[src/rtl/booth_mult.sv]
// Sequential radix-2 Booth multiplier: one add/subtract-and-shift step per clock,
// handling both two's-complement and unsigned operands via a one-bit extension.
module booth_mult #(
    parameter int WIDTH = 4
) (
    input  logic                 clk,
    input  logic                 rst,
    input  logic                 start,
    input  logic                 signed_mode,
    input  logic [WIDTH-1:0]     a,
    input  logic [WIDTH-1:0]     b,
    output logic                 busy,
    output logic                 done,
    output logic [2*WIDTH-1:0]   product
);

    localparam int W1 = WIDTH + 1;
    localparam int CW = $clog2(W1 + 1);

    typedef enum logic [1:0] {
        IDLE,
        RUN,
        DONE
    } state_t;

    state_t             r_state;
    state_t             w_next;
    logic [W1-1:0]      r_acc;
    logic [W1-1:0]      r_q;
    logic [W1-1:0]      r_m;
    logic               r_qm1;
    logic [CW-1:0]      r_cnt;
    logic               r_done;
    logic [2*WIDTH-1:0] r_product;
    logic [W1-1:0]      w_sum;
    logic [W1-1:0]      w_aExt;
    logic [W1-1:0]      w_bExt;

    // The extra top bit lets unsigned operands ride through the signed Booth recoding.
    assign w_aExt = {signed_mode & a[WIDTH-1], a};
    assign w_bExt = {signed_mode & b[WIDTH-1], b};

    always_ff @(posedge clk or posedge rst) begin
        if (rst) begin
            r_state <= IDLE;
        end else begin
            r_state <= w_next;
        end
    end

    always_comb begin
        w_next = r_state;
        case (r_state)
            IDLE:    if (start) w_next = RUN;
            RUN:     if (r_cnt == CW'(1)) w_next = DONE;
            DONE:    w_next = IDLE;
            default: w_next = IDLE;
        endcase
    end

    always_comb begin
        busy = (r_state != IDLE);
    end

    always_comb begin
        case ({r_q[0], r_qm1})
            2'b01:   w_sum = r_acc + r_m;
            2'b10:   w_sum = r_acc - r_m;
            default: w_sum = r_acc;
        endcase
    end

    always_ff @(posedge clk or posedge rst) begin
        if (rst) begin
            r_acc     <= '0;
            r_q       <= '0;
            r_m       <= '0;
            r_qm1     <= 1'b0;
            r_cnt     <= '0;
            r_done    <= 1'b0;
            r_product <= '0;
        end else begin
            r_done <= (r_state == DONE);
            case (r_state)
                IDLE: begin
                    if (start) begin
                        r_m   <= w_aExt;
                        r_q   <= w_bExt;
                        r_acc <= '0;
                        r_qm1 <= 1'b0;
                        r_cnt <= CW'(W1);
                    end
                end
                RUN: begin
                    r_acc <= {w_sum[W1-1], w_sum[W1-1:1]};
                    r_q   <= {w_sum[0], r_q[W1-1:1]};
                    r_qm1 <= r_q[0];
                    r_cnt <= r_cnt - CW'(1);
                end
                DONE: begin
                    // Low 2*WIDTH bits of {acc,q}; the top two bits are only sign copies.
                    r_product <= {r_acc[WIDTH-2:0], r_q};
                end
                default: ;
            endcase
        end
    end

    assign done    = r_done;
    assign product = r_product;

endmodule
[config.mk]
export PLATFORM = asap7
export DESIGN_NAME = booth_mult
export DESIGN_NICKNAME = d
export VERILOG_FILES = /design/src/rtl/booth_mult.sv
export SDC_FILE = /design/constraint.sdc
export NUM_CORES = 1
export LEC_CHECK = 0
export ABC_AREA = 1
export ABC_CLOCK_PERIOD_IN_PS = 1020
export BUFFER_PORTS_ARGS = -buffer_cell BUFx2_ASAP7_75t_R
export CORE_MARGIN = 2
export CORE_UTILIZATION = 40
export CORNER = WC
export CTS_CLUSTER_SIZE = 14
export DETAILED_ROUTE_END_ITERATION = 12
export PLACE_DENSITY = 0.68
export SLEW_MARGIN = 20
export SYNTH_ARGS = -nofsm -noshare
export SYNTH_HDL_FRONTEND = slang
export SYNTH_SLANG_ARGS = --single-unit
[constraint.sdc]
# times in ps, capacitances in fF
create_clock -name clk -period 1020 [get_ports clk]
set_input_delay 51 -clock clk [delete_from_list [all_inputs] [get_ports clk]]
set_output_delay 51 -clock clk [all_outputs]
set_load 1 [all_outputs]
[asap7_excerpts/config.mk]
# Some lines of asap7/config.mk
# A value set with ?= is a default, which the design's own settings replace.
export DONT_USE_CELLS          = *x1p*_ASAP7* *xp*_ASAP7*
export DONT_USE_CELLS          += SDF* ICG*
export IO_PLACER_H             ?= M4
export IO_PLACER_V             ?= M5
export MIN_ROUTING_LAYER       ?= M2
export MIN_CLK_ROUTING_LAYER   ?= M4
export MAX_ROUTING_LAYER       ?= M7
[asap7_excerpts/tech.lef]
# Some lines of asap7/lef/asap7_tech_1x_201209.lef
LAYER M2
  TYPE ROUTING ;
  DIRECTION HORIZONTAL ;
  WIDTH 0.018 ;
  PITCH 0.045 0.036 ;
END M2
LAYER M3
  TYPE ROUTING ;
  DIRECTION VERTICAL ;
  PITCH 0.036 ;
  WIDTH 0.018 ;
END M3
LAYER M4
  TYPE ROUTING ;
  DIRECTION HORIZONTAL ;
  PITCH 0.048 ;
  WIDTH 0.024 ;
END M4
LAYER M5
  TYPE ROUTING ;
  DIRECTION VERTICAL ;
  PITCH 0.048 ;
  WIDTH 0.024 ;
END M5
LAYER M6
  TYPE ROUTING ;
  DIRECTION HORIZONTAL ;
  PITCH 0.064 ;
  WIDTH 0.032 ;
END M6
LAYER M7
  TYPE ROUTING ;
  DIRECTION VERTICAL ;
  PITCH 0.064 ;
  WIDTH 0.032 ;
  TYPE ROUTING ;
  DIRECTION VERTICAL ;
END M7
# Some lines of asap7/lef/asap7sc7p5t_28_R_1x_220121a.lef
SITE asap7sc7p5t
  CLASS CORE ;
  SIZE 0.054 BY 0.270 ;
END asap7sc7p5t
[asap7_excerpts/setRC.tcl]
# Some lines of asap7/setRC.tcl
# kohm/um and fF/um, for estimates until the routed wires are extracted.
set_layer_rc -layer M2 -resistance 4.62311E-02 -capacitance 1.84542E-01
set_layer_rc -layer M3 -resistance 3.63251E-02 -capacitance 1.53955E-01
set_layer_rc -layer M4 -resistance 2.03083E-02 -capacitance 1.89434E-01
set_layer_rc -layer M5 -resistance 1.93005E-02 -capacitance 1.71593E-01
set_layer_rc -layer M6 -resistance 1.18619E-02 -capacitance 1.76146E-01
set_layer_rc -layer M7 -resistance 1.25311E-02 -capacitance 1.47030E-01
set_wire_rc -signal -resistance 3.23151E-02 -capacitance 1.73323E-01
set_wire_rc -clock -resistance 5.13971E-02 -capacitance 1.44549E-01
[asap7_excerpts/cells.lib]
/* An excerpt, not the whole library; the values are those that the flow read. Cells: for some kinds
   of gate, the type with the most total area after synthesis (run 1). Some cells of the worst setup
   path after layout (run 1) are included. Some of that path's arcs have their delay table, in full.
   Where several tables fit an arc's edges, the slowest sets its delay; tables that set no delay on
   this path are left out. Units and nominal conditions, the same in each file, are given once.
   Other cells, attributes and tables are omitted. */
/* asap7/lib/NLDM/asap7sc7p5t_AO_RVT_SS_nldm_211120.lib.gz */
library (asap7sc7p5t_AO_RVT_SS_nldm_211120) {
  delay_model : table_lookup;
  capacitive_load_unit (1,ff);
  leakage_power_unit : "1pW";
  time_unit : "1ps";
  voltage_unit : "1V";
  input_threshold_pct_fall : 50;
  input_threshold_pct_rise : 50;
  nom_temperature : 100;
  nom_voltage : 0.63;
  output_threshold_pct_fall : 50;
  output_threshold_pct_rise : 50;
  slew_lower_threshold_pct_fall : 10;
  slew_lower_threshold_pct_rise : 10;
  slew_upper_threshold_pct_fall : 90;
  slew_upper_threshold_pct_rise : 90;
  operating_conditions (PVT_0P63V_100C) {
    process : 1;
    temperature : 100;
    voltage : 0.63;
  }
  lu_table_template (delay_template_7x7_x1) {
    variable_1 : input_net_transition;
    variable_2 : total_output_net_capacitance;
  }
  cell (AO21x1_ASAP7_75t_R) {
    area : 0.08748;
    leakage_power () {
      value : 1595.57;
    }
    pin (Y) {
      direction : output;
      function : "(A1 * A2) + (B)";
    }
    pin (A1) {
      direction : input;
      capacitance : 0.514506;
      rise_capacitance : 0.514506;
      fall_capacitance : 0.50706;
    }
    pin (A2) {
      direction : input;
      capacitance : 0.528252;
      rise_capacitance : 0.528014;
      fall_capacitance : 0.528252;
    }
    pin (B) {
      direction : input;
      capacitance : 0.529141;
      rise_capacitance : 0.525341;
      fall_capacitance : 0.529141;
    }
  }
  cell (AOI21x1_ASAP7_75t_R) {
    area : 0.11664;
    pin (Y) {
      direction : output;
      function : "(!A1 * !B) + (!A2 * !B)";
      timing () {
        related_pin : "B";
        timing_sense : negative_unate;
        timing_type : combinational;
        when : "(A1 * !A2)";
        cell_fall (delay_template_7x7_x1) {
          index_1 ("5, 10, 20, 40, 80, 160, 320");
          index_2 ("0.36, 0.72, 1.44, 2.88, 5.76, 11.52, 23.04");
          values ( \
            "7.54271, 8.94355, 11.7421, 17.096, 27.7262, 48.7609, 90.5385", \
            "9.34375, 10.7954, 13.5252, 18.9195, 29.5741, 50.6164, 92.3416", \
            "12.3471, 14.2213, 17.3243, 22.6154, 33.2502, 54.3644, 96.0555", \
            "16.5252, 19.1656, 23.3249, 30.1635, 41.1507, 62.0488, 103.577", \
            "22.3744, 25.931, 31.9735, 41.4654, 55.6346, 77.4629, 118.696", \
            "30.7902, 35.6054, 43.9406, 56.9606, 76.8699, 106.009, 150.045", \
            "42.9402, 49.5255, 60.7004, 78.4038, 106.171, 147.247, 206.729" \
          );
        }
      }
    }
    pin (A1) {
      direction : input;
      capacitance : 1.02945;
      rise_capacitance : 1.02081;
      fall_capacitance : 1.02945;
    }
    pin (A2) {
      direction : input;
      capacitance : 0.885352;
      rise_capacitance : 0.885352;
      fall_capacitance : 0.883103;
    }
    pin (B) {
      direction : input;
      capacitance : 1.06635;
      rise_capacitance : 1.06635;
      fall_capacitance : 1.06424;
    }
  }
}
/* asap7/lib/NLDM/asap7sc7p5t_INVBUF_RVT_SS_nldm_220122.lib.gz */
library (asap7sc7p5t_INVBUF_RVT_SS_nldm_211120) {
  cell (INVx1_ASAP7_75t_R) {
    area : 0.04374;
    leakage_power () {
      value : 707.158;
    }
    pin (Y) {
      direction : output;
      function : "!A";
    }
    pin (A) {
      direction : input;
      capacitance : 0.578766;
      rise_capacitance : 0.578766;
      fall_capacitance : 0.578112;
    }
  }
}
/* asap7/lib/NLDM/asap7sc7p5t_OA_RVT_SS_nldm_211120.lib.gz */
library (asap7sc7p5t_OA_RVT_SS_nldm_211120) {
  lu_table_template (delay_template_7x7_x1) {
    variable_1 : input_net_transition;
    variable_2 : total_output_net_capacitance;
  }
  cell (OAI21x1_ASAP7_75t_R) {
    area : 0.11664;
    pin (Y) {
      direction : output;
      function : "(!A1 * !A2) + (!B)";
      timing () {
        related_pin : "A2";
        timing_sense : negative_unate;
        timing_type : combinational;
        cell_fall (delay_template_7x7_x1) {
          index_1 ("5, 10, 20, 40, 80, 160, 320");
          index_2 ("0.72, 1.44, 2.88, 5.76, 11.52, 23.04, 46.08");
          values ( \
            "10.9472, 14.1369, 20.4552, 33.0275, 58.1278, 108.28, 208.552", \
            "12.3579, 15.5577, 21.8697, 34.47, 59.5622, 109.704, 209.95", \
            "14.9205, 18.25, 24.5321, 37.1609, 62.2959, 112.46, 212.663", \
            "18.8855, 22.7291, 29.7873, 42.5537, 67.5374, 117.713, 217.985", \
            "24.6344, 29.6402, 38.1555, 52.697, 78.3975, 128.618, 228.891", \
            "32.2809, 39.1273, 50.472, 68.7485, 98.4103, 150.549, 250.888", \
            "42.4295, 51.7722, 67.3985, 91.4847, 128.525, 189.659, 293.727" \
          );
        }
      }
    }
    pin (A1) {
      direction : input;
      capacitance : 1.02824;
      rise_capacitance : 1.02824;
      fall_capacitance : 1.01848;
    }
    pin (A2) {
      direction : input;
      capacitance : 0.874367;
      rise_capacitance : 0.874367;
      fall_capacitance : 0.872499;
    }
    pin (B) {
      direction : input;
      capacitance : 1.16756;
      rise_capacitance : 1.16664;
      fall_capacitance : 1.16756;
    }
  }
}
/* asap7/lib/NLDM/asap7sc7p5t_SEQ_RVT_SS_nldm_220123.lib */
library (asap7sc7p5t_SEQ_RVT_SS_nldm_220123) {
  cell (DFFASRHQNx1_ASAP7_75t_R) {
    area : 0.37908;
    leakage_power () {
      value : 4004.39;
    }
    pin (QN) {
      direction : output;
      function : "IQN";
    }
    pin (CLK) {
      direction : input;
      capacitance : 0.433982;
      rise_capacitance : 0.433982;
      fall_capacitance : 0.433396;
    }
    pin (D) {
      direction : input;
      capacitance : 0.527811;
      rise_capacitance : 0.527811;
      fall_capacitance : 0.521693;
    }
    pin (RESETN) {
      direction : input;
      capacitance : 0.704025;
      rise_capacitance : 0.704025;
      fall_capacitance : 0.701066;
    }
    pin (SETN) {
      direction : input;
      capacitance : 1.02641;
      rise_capacitance : 1.02641;
      fall_capacitance : 1.0259;
    }
    ff (IQN,IQNN) {
      clear : "!SETN";
      clocked_on : "CLK";
      next_state : "!D";
      preset : "!RESETN";
    }
  }
}
/* asap7/lib/NLDM/asap7sc7p5t_SIMPLE_RVT_SS_nldm_211120.lib.gz */
library (asap7sc7p5t_SIMPLE_RVT_SS_nldm_211120) {
  lu_table_template (delay_template_7x7_x1) {
    variable_1 : input_net_transition;
    variable_2 : total_output_net_capacitance;
  }
  cell (NAND2x1_ASAP7_75t_R) {
    area : 0.08748;
    pin (Y) {
      direction : output;
      function : "(!A) + (!B)";
      timing () {
        related_pin : "B";
        timing_sense : negative_unate;
        timing_type : combinational;
        cell_rise (delay_template_7x7_x1) {
          index_1 ("5, 10, 20, 40, 80, 160, 320");
          index_2 ("0.72, 1.44, 2.88, 5.76, 11.52, 23.04, 46.08");
          values ( \
            "12.3744, 17.2705, 26.6898, 45.2205, 82.0822, 155.694, 302.851", \
            "13.9611, 18.9133, 28.3629, 46.9443, 83.8282, 157.491, 304.64", \
            "17.548, 22.3197, 31.8669, 50.5575, 87.4359, 161.049, 308.168", \
            "23.1055, 29.3877, 39.2225, 57.8283, 94.6082, 168.332, 315.63", \
            "30.7731, 39.3122, 52.6255, 72.7843, 109.539, 182.741, 330.503", \
            "41.2719, 53.0757, 71.5333, 99.1841, 140.36, 213.306, 360.3", \
            "56.4957, 71.9807, 96.7436, 134.789, 192.036, 275.345, 422.132" \
          );
        }
      }
    }
    pin (A) {
      direction : input;
      capacitance : 0.924899;
      rise_capacitance : 0.924899;
      fall_capacitance : 0.89242;
    }
    pin (B) {
      direction : input;
      capacitance : 0.924444;
      rise_capacitance : 0.924352;
      fall_capacitance : 0.924444;
    }
  }
  cell (NOR2x1_ASAP7_75t_R) {
    area : 0.08748;
    leakage_power () {
      value : 1352.53;
    }
    pin (Y) {
      direction : output;
      function : "(!A * !B)";
    }
    pin (A) {
      direction : input;
      capacitance : 0.940205;
      rise_capacitance : 0.913092;
      fall_capacitance : 0.940205;
    }
    pin (B) {
      direction : input;
      capacitance : 0.955654;
      rise_capacitance : 0.955654;
      fall_capacitance : 0.953931;
    }
  }
}
# Use of the excerpt's cells after synthesis (run 1)
# synth_cell_usage
lib_cell	count	area_um2
DFFASRHQNx1	29	10.993
AO21x1	20	1.750
NOR2x1	20	1.750
INVx1	27	1.181
OAI21x1	9	1.050
NAND2x1	10	0.875
AOI21x1	6	0.700
types not in the excerpt (25)	53	6.269
all cells	174	24.567

# Cell delays on the worst setup path of the routed design (run 1)
# With extracted wires. A load is pins plus wire; the timer also models wire resistance, so a delay can differ from the table's value at that load.
# layout_launch
path_type	flip-flop to flip-flop
launch_clock_arrival_ps	75.5
# layout_arcs
lib_cell	arc	edge_in_out	wire_delay_in_ps	in_slew_ps	output_load_fF	cell_delay_ps	t_out_ps
DFFASRHQNx1	CLK->QN	rise->fall	0.0	47.0	4.17	127.4	202.9
INVx4	A->Y	fall->rise	0.1	74.7	3.65	26.9	230.0
NAND2x2	B->Y	rise->fall	0.3	33.3	7.23	31.2	261.5
NAND2x1	B->Y	fall->rise	0.8	47.8	0.91	26.3	288.6
XNOR2x2	B->Y	rise->fall	0.1	31.9	1.89	60.9	349.5
FAx1	B->CON	fall->rise	0.1	22.7	2.60	60.8	410.5
FAx1	CI->CON	rise->fall	0.2	104.4	1.83	59.9	470.6
INVx1	A->Y	fall->rise	0.1	69.4	1.11	29.6	500.3
AOI21x1	B->Y	rise->fall	0.0	35.0	1.13	20.1	520.4
OAI21x1	A1->Y	fall->rise	0.1	25.0	1.49	26.1	546.6
OAI21x1	A2->Y	rise->fall	0.1	34.8	0.95	19.1	565.7
OAI21x1	A2->Y	fall->rise	0.1	41.6	0.62	22.5	588.3
# layout_path_end
arrival_time_ps	588.4
required_time_ps	1066.9
slack_ps	478.5

==> impl_metrics.yaml, run 1 <==
status:
  status: "finished clean"
floorplanning:
  fp.dieH_um: 11.84
  die_w_um: 11.84
  dieArea_sq_um: 140.1
  initial_utilization_pct: 41.79
  boundaryPins: 22
  coreArea_sq_um: 58.79
  num_rows: 28
synthesis:
  ys_warn_count: 1
  ys_ff_latch: 29
  yosysSeqAreaShare_pct: 44.75
  synthesis.area_sq_um: 24.57
  syn-mean-instance-area_sq_um: 0.1412
  synth.distinct_cells: 32
  yosysTopAreaCell: "DFFASRHQNx1"
  post-synth-top-area-fraction_pct: 44.75
  postSynthCellCount: 174
  synth_area_leaders: "DFFASRHQNx1, AO21x1, NOR2x1, INVx1, OAI21x1"
timing:
  fin_crit_sh_pct: 53.09
  tns_ps: 0
  slew_viol_final: 0
  setup_viol_count_final: 0
  fin_crit_ps: 541.5
  max-slew-margin-rel_pct: 39.71
  fin_skew_ps: 9.403
  tightest_slew_ps: 192.9
  hold_slack_ps: 6.016
  rsz0062_at_grt: "false"
  max_freq_mhz: 1847
  hold_violations: 0
place:
  dp_hpwl_um: 310.2
  gp_congestion: 0.5298
  port-buffer-count: 21
power:
  seqPwrFrac_pct: 31.4
  pwr-share-comb_pct: 57.3
  leakage_nw: 239.8
  p_int_w: 0.0001031
  power_density_nw_per_um2: 6192
  p_sw_w: 0.00007882
  peakVddDrop_uv: 1682
  switching_share_pct: 43.26
  power.share.clock_pct: 11.2
global_route:
  gr-usage-all-layers_pct: 3.682
  grt-ovfl-total: 0
  grt_pass1_vias: 1365
  grt_pass1_wl_um: 660
  grt_max_degree: 30
critical_path:
  arrival_ps: 588
  crit_path_start_kind: "flip-flop"
  critical_path_class: "reg2reg"
  rrSetupSlack_ps: 479
  cp.required_ps: 1067
  cp-end-kind: "flip-flop"
  cp_max_fo: 6
clock_network:
  cts_tree: "built"
  clock_sinks: 29
  cts_buffer_depth: 2
  cts-root-buf: "BUFx2"
  cts_buffers: 5
  path_clk_slew_ps: 50
  clk_latency_ps: 77
  htreeDepth: 2
  postCtsSetupBuffers: 0
  ctsResizeCount: 0
detailed_routing:
  wl_per_cell_um: 1.399
  num_vias: 1536
  via_per_inst: 5.428
  wl_m3_um: 171
  remaining_drc_errors: 0
  first_iter_violations: 23
  wl_m4_um: 39
  ant_nets: 0
  wirelength_m2_um: 172
  dr.max_layer_used: "M5"
  routed_wl_um: 396
  first_pass_iters: 2
layout:
  layout-area-overhead-vs-synth_pct: 19.76
  drive_above_1_share_pct: 25.55
  layout.nets: 240
  diodes: 0
min_path:
  hold_path_class: "in2reg"
run:
  drv_cap: 0
-- power groups by stage --
| stage | logic (W) | clock network, W | registers, W |
|---|---|---|---|
| finish | 0.000104 | 0.0000205 | 0.0000573 |
| global route | 0.000111 | 0.0000216 | 0.0000585 |
| CTS | 0.000105 | 0.0000206 | 0.0000574 |
| detailed placement | 0.000105 | 0 | 0.0000582 |
| global placement | 0.000104 | 0 | 0.0000580 |
| floorplan | 0.000100 | 0 | 0.0000554 |
-- registers in the layout, summed over array words and instances, names as in the netlist --
name	flops
r_acc	4
done	1
r_q	5
r_qm1	1
r_state	2
product	8
r_m	5
r_cnt	3
-- worst paths after layout --
| kind | start | endpoint | depth (start not counted) |
|---|---|---|---|
| worst min register to register | r_q[4] | r_q[4] | 1 |
| worst min-delay path | signed_mode | r_q[4] | 3 |
| worst max-delay path | r_q[0] | r_acc[2] | 11 |
| min in group asynchronous | rst | product[7] | 2 |
| max in group asynchronous | rst | r_m[3] | 2 |
| worst max register to register | r_q[0] | r_acc[2] | 11 |
-- cell usage after synthesis, drive strengths merged --
cell type,count
INV,31
DFFASRHQN,29
NOR2,21
AO21,20
NAND2,13
BUF,9
OAI21,9
AND2,6
AOI21,6
NAND3,5
AO32,4
OR3,4
XNOR2,3
AND3,2
FA,2
OAI22,2
OR2,2
AO22,1
AOI22,1
OA211,1
OA21,1
TIEHI,1
XOR2,1
-- cells in the final DEF, fill, tap and decap left out, types with 2 or more instances in the layout --
| cell | count |
|---|---|
| DFFASRHQNx1 | 29 |
| AOI21x1 | 6 |
| AO32x1 | 4 |
| INVx4 | 2 |
| OR2x2 | 2 |
| OR3x1 | 4 |
| NAND2x2 | 3 |
| OAI22x1 | 2 |
| NOR2x1 | 20 |
| OAI21x1 | 9 |
| NAND2x1 | 10 |
| NAND3x1 | 4 |
| BUFx10 | 2 |
| BUFx2 | 31 |
| INVx1 | 26 |
| TIEHIx1 | 29 |
| AND2x2 | 5 |
| INVx2 | 3 |
| FAx1 | 2 |
| AND3x1 | 2 |
| AO21x1 | 20 |
| XNOR2x2 | 3 |
-- critical path: stages (launching register included) --
cell and delay [ps]:
DFFASRHQNx1 127, INVx4 27, NAND2x2 31, NAND2x1 26
XNOR2x2 61, FAx1 61, FAx1 60, INVx1 30
AOI21x1 20, OAI21x1 26, OAI21x1 19, OAI21x1 23
-- metrics by stage --
stage | cell area (sq um) | power (W) | instances | utilization (%) | setup WS (ps)
2_1_floorplan | 25.79 | 0.0001555 | 202 | - | 497.6
3_3_place_gp | 28.20 | 0.0001623 | 270 | 47.97 | 492.4
3_5_place_dp | 28.20 | 0.0001632 | 270 | 47.97 | 486.4
4_1_cts | 29.42 | 0.0001834 | 283 | 50.05 | 478.0
5_1_grt | 29.42 | 0.0001908 | 283 | 50.05 | 455.0
6_report | 29.42 | 0.0001822 | 283 | 50.05 | 478.5
-- logic make-up after synthesis --
kind of cell | share of synthesized area [%]
AND/OR/NAND/NOR | 22.08
AO/OA/AOI/OAI | 19.35
buffers and inverters | 9.377
flip-flops | 44.75
XOR/XNOR | 2.611
adder cells (fa/ha/maj) | 1.662
other | 0.1780
-- routing by layer --
metal / up-vias / GRT usage [%]
M6: 0 / 0
M4: 11 / 2.080
M7: - / 0
M3: 57 / 6.202
M5: 0 / 1.217
M1: 619 / -
M2: 849 / 8.713
-- what timing repair did --
| action | 4_1_cts | 5_1_grt |
|---|---|---|
| endpoints found under the setup margin | 0 | 0 |
| hold buffers | 5 | 0 |
| hold endpoints to repair | 5 | 0 |
-- cell type report --
type                    instances  area [sq um]
clock buffers                   7        0.7727
repair buffers                 26         1.895
clock inverters                 1       0.08748
multi-input cells             104         11.23
well taps                      56         1.633
flip-flops and latches         29         10.99
fillers                       344         29.36
tie cells                      29         1.268
inverters                      31         1.545
Power figures use the tool's default switching activity.
==> run 2: changes to the inputs <==
Settings changed: ABC_CLOCK_PERIOD_IN_PS 1020 to 475, PLACE_DENSITY 0.68 to 0.7.
Clock period 1020 ps to 475 ps, I/O delays scaled along.
==> impl_metrics.yaml, run 2 (synthesized netlist as in run 1, its figures left out) <==
detailed_routing:
  wl_m3_um: 196
  first_pass_iters: 2
  first_iter_violations: 34
  num_vias: 1623
  ant_nets: 0
  wl_per_cell_um: 1.393
  remaining_drc_errors: 0
  wl_m4_um: 39
  routed_wl_um: 422
  via_per_inst: 5.356
  wirelength_m2_um: 163
timing:
  tightest_slew_ps: 196.8
  fin_crit_ps: 475.9
  setup_viol_count_final: 1
  max-slew-margin-rel_pct: 38.51
  hold_violations: 0
  max_freq_mhz: 2101
  fin_skew_ps: 7.005
  slew_viol_final: 0
  rsz0062_at_grt: "true"
  worst_slack_ps: -0.8862
  fin_crit_sh_pct: 100.2
floorplanning:
  coreArea_sq_um: 58.79
  fp.dieH_um: 11.84
  die_w_um: 11.84
  dieArea_sq_um: 140.1
  initial_utilization_pct: 41.79
  boundaryPins: 22
  num_rows: 28
power:
  power_density_nw_per_um2: 12970
  peakVddDrop_uv: 2823
  leakage_nw: 256.2
critical_path:
  arrival_ps: 523
  cp-end-kind: "flip-flop"
  critical_path_class: "reg2reg"
  cp.required_ps: 522
  crit_path_start_kind: "flip-flop"
  cp_max_fo: 2
layout:
  n_fill_cell: 305
  final_cell_mix: "BUFx2, DFFASRHQNx1, TIEHIx1"
  layout.nets: 260
  drive_above_1_share_pct: 31.58
  diodes: 0
  postLayoutCellArea_sq_um: 30.73
  fin_util_pct: 52.28
  largest_register_ffs: 8
  final_common_cell: "BUFx2"
  layout-area-overhead-vs-synth_pct: 25.11
global_route:
  grt.busiest_layer: "M2"
  grt_pass1_wl_um: 715
  m2_usage_pct: 8.258
  gr-usage-all-layers_pct: 3.993
  grtUsagem4_pct: 2.253
  grt-ovfl-total: 0
  grt_pass1_vias: 1560
  grt_max_degree: 30
  grtUsagem3_pct: 7.477
place:
  port-buffer-count: 21
  post_dp_cell_area_sq_um: 28.85
  gp_congestion: 0.5092
  dp_hpwl_um: 319.9
clock_network:
  cts_tree: "built"
  clk_latency_ps: 75
  ctsResizeCount: 0
  cts_buffers: 5
  cts_buffer_depth: 2
  htreeDepth: 2
  clock_sinks: 29
  path_clk_slew_ps: 47
  cts-root-buf: "BUFx2"
status:
  status: "finished, violations left"
  violations: "negative setup slack"
min_path:
  hold_path_class: "in2reg"
run:
  drv_cap: 0
run 2: cell types whose count changed in the layout (fill, tap and decap cells not counted), sizes merged:
cell / delta
INV: +1
BUF: +19
run 2: area by class of cell:
cell class | instances | area [sq um] | area share, %
inverter | 31 | 1.545 | 5.028
timing repair buffer | 46 | 3.353 | 10.91
clock inverter | 2 | 0.1458 | 0.4744
tie | 29 | 1.268 | 4.127
sequential | 29 | 10.99 | 35.77
multi-input combinational | 104 | 11.23 | 36.53
clock buffer | 6 | 0.5686 | 1.850
tap | 56 | 1.633 | 5.313
run 2: final timing paths:
path                              endpoint  slack (ps)   start  cells past startpoint
worst min-delay path                r_q[4]           8    b[3]                      4
min in group asynchronous       product[3]          12     rst                      3
worst max register to register    r_acc[2]        -0.9  r_q[0]                     11
worst min register to register      r_q[4]          83  r_q[4]                      1
max in group asynchronous           r_m[2]         407     rst                      3
worst max-delay path              r_acc[2]        -0.9  r_q[0]                     11
run 2: through the flow:
step / instances / setup slack [ps] / hold slack, ps / setup TNS [ps] / power, W
3_3_place_gp: 279 / -4.676 / 59.81 / -4.676 / 0.0003557
3_5_place_dp: 279 / -12.52 / 60.29 / -13.25 / 0.0003587
2_1_floorplan: 202 / -47.41 / 33.14 / -83.28 / 0.0003336
6_report: 303 / -0.8862 / 8.130 / -0.8862 / 0.0003986
5_1_grt: 303 / -18.71 / 3.984 / -37.87 / 0.0004184
4_1_cts: 302 / -14.20 / 5.757 / -20.36 / 0.0004003
run 2: layer usage:
metal / vias to the layer above / part of all wire (%)
M6: 0 / 0
M7: - / 0
M2: 885 / 39
M5: 0 / 5.2
M1: 660 / -
M4: 17 / 9.2
M3: 61 / 46
run 2: worst max-delay path: stages (launching register included):
cell,delay [ps]
DFFASRHQNx1,117
INVx4,21
NAND2x2,15
NAND2x1,18
XNOR2x2,57
FAx1,50
FAx1,57
INVx1,29
AOI21x1,19
OAI21x1,25
OAI21x1,19
OAI21x1,20
run 2: timing repair:
action	4_1_cts	5_1_grt
endpoints found under the hold margin	37	0
pin swaps	2	2
setup buffers	1	1
endpoints found under the setup margin	2	3
hold buffers	14	0
run 2: power breakdown:
part	internal, W	leakage (nW)	switching (W)
Combinational	0.000117	180	0.000126
Sequential	0.0000923	65.4	0.0000257
Clock	0.0000167	11.1	0.0000205
Total	0.000226	256	0.000173
==> run 3: changes to the inputs <==
Settings changed: ABC_CLOCK_PERIOD_IN_PS 475 to 550, PLACE_DENSITY 0.7 to 0.68.
Clock period 475 ps to 550 ps, I/O delays scaled along.
==> impl_metrics.yaml, run 3 (synthesized netlist as in run 1, its figures left out) <==
status:
  status: "finished clean"
clock_network:
  postCtsSetupBuffers: 0
  clk_latency_ps: 77
  cts_tree: "built"
  path_clk_slew_ps: 50
  htreeDepth: 2
  cts-root-buf: "BUFx2"
  cts_buffers: 5
  clock_sinks: 29
  cts_buffer_depth: 2
floorplanning:
  fp.dieH_um: 11.84
  dieArea_sq_um: 140.1
  boundaryPins: 22
  die_w_um: 11.84
  initial_utilization_pct: 41.79
  coreArea_sq_um: 58.79
  num_rows: 28
layout:
  final_cell_mix: "BUFx2, DFFASRHQNx1, TIEHIx1"
  drive_above_1_share_pct: 29.29
  diodes: 0
  final_common_cell: "BUFx2"
  layout.nets: 252
  final_cells: 295
  largest_register_ffs: 8
  layout-area-overhead-vs-synth_pct: 22.73
  postLayoutCellArea_sq_um: 30.15
timing:
  tns_ps: 0
  max-slew-margin-rel_pct: 40.32
  max_freq_mhz: 1955
  fin_crit_ps: 511.5
  setup_viol_count_final: 0
  tightest_slew_ps: 191.0
  worst_slack_ps: 38.51
  slew_viol_final: 0
  rsz0062_at_grt: "false"
  fin_skew_ps: 8.425
  hold_violations: 0
  fin_crit_sh_pct: 93.00
power:
  peakVddDrop_uv: 2346
  leakage_nw: 247.9
  power.total_w: 0.0003355
  power_density_nw_per_um2: 11130
place:
  dp_cells: 274
  post_dp_cell_area_sq_um: 28.49
  dp_hpwl_um: 315.6
  gp_congestion: 0.5120
  port-buffer-count: 21
  place_ws_ps: 41.69
detailed_routing:
  routed_wl_um: 407
  wl_per_cell_um: 1.380
  remaining_drc_errors: 0
  num_vias: 1588
  first_iter_violations: 44
  ant_nets: 0
  via_per_inst: 5.383
  first_pass_iters: 4
run:
  drv_cap: 0
global_route:
  grt_max_degree: 30
  grt_pass1_vias: 1554
  grt_pass1_wl_um: 716
  grt-ovfl-total: 0
  gr-usage-all-layers_pct: 3.943
critical_path:
  critical_path_class: "reg2reg"
  r2r_cells: 11
  startpoint: "r_q[0]"
  timing.rr.start: "r_q[0]"
  cp_max_fo: 4
  crit_path_start_kind: "flip-flop"
  rrSetupSlack_ps: 39
  cp.required_ps: 596
  endpoint: "r_acc[2]"
  rr_endpoint: "r_acc[2]"
  arrival_ps: 558
  cp-end-kind: "flip-flop"
min_path:
  hold_path_class: "in2reg"
run 3: changes by cell type in the layout (fill, tap and decap cells not counted):
cell	before	now
BUFx2	51	43
run 3: through the flow:
step | utilization [%] | hold WS (ps)
5_1_grt | 51.29 | 5.733
6_report | 51.29 | 9.901
2_1_floorplan | - | 36.89
3_5_place_dp | 48.46 | 64.06
4_1_cts | 50.79 | 0.02546
3_3_place_gp | 48.46 | 63.70
run 3: routing by layer:
| metal | track usage (%) | wire length [um] |
|---|---|---|
| M4 | 2.109 | 38 |
| M3 | 7.148 | 182 |
| M5 | 1.336 | 16 |
| M6 | 0 | 0 |
| M7 | 0 | 0 |
| M2 | 8.814 | 169 |
run 3: worst min path at each step:
stage,startpoint,end,slack [ps],cells past startpoint
after floorplan,signed_mode,r_m[4],37,1
after global placement,a[2],r_m[2],64,2
after detailed placement,a[0],r_m[0],64,2
after CTS,a[0],r_m[0],0.03,3
after global routing,signed_mode,r_m[4],6,3
final,signed_mode,r_q[4],10,4
run 3: report_power, final:
part	internal (W)	total [W]	leakage, nW	switching [W]
clock network	0.0000144	0.0000320	11.1	0.0000176
registers	0.0000797	0.000104	65.4	0.0000239
logic	0.0000946	0.000200	171	0.000105
run 3: area by class of cell:
| cell class | count | area, sq um |
|---|---|---|
| timing repair buffer | 38 | 2.770 |
| inverter | 31 | 1.545 |
| tie | 29 | 1.268 |
| clock buffer | 6 | 0.5686 |
| tap | 56 | 1.633 |
| sequential | 29 | 10.99 |
| multi-input combinational | 104 | 11.23 |
| fill | 338 | 28.64 |
| clock inverter | 2 | 0.1458 |
run 3: what timing repair did:
| item | CTS | global route |
|---|---|---|
| resized for setup | 0 | 0 |
| hold buffers | 9 | 4 |
| endpoints found under the hold margin | 36 | 4 |
| setup endpoints to repair | 0 | 0 |
run 3: critical path, stage by stage (launching register included):
cell and delay [ps]:
DFFASRHQNx1 127, INVx4 27, NAND2x2 17, NAND2x1 19, XNOR2x2 60, FAx1 60, FAx1 59, INVx1 29
AOI21x1 20, OAI21x1 26, OAI21x1 19, OAI21x1 20
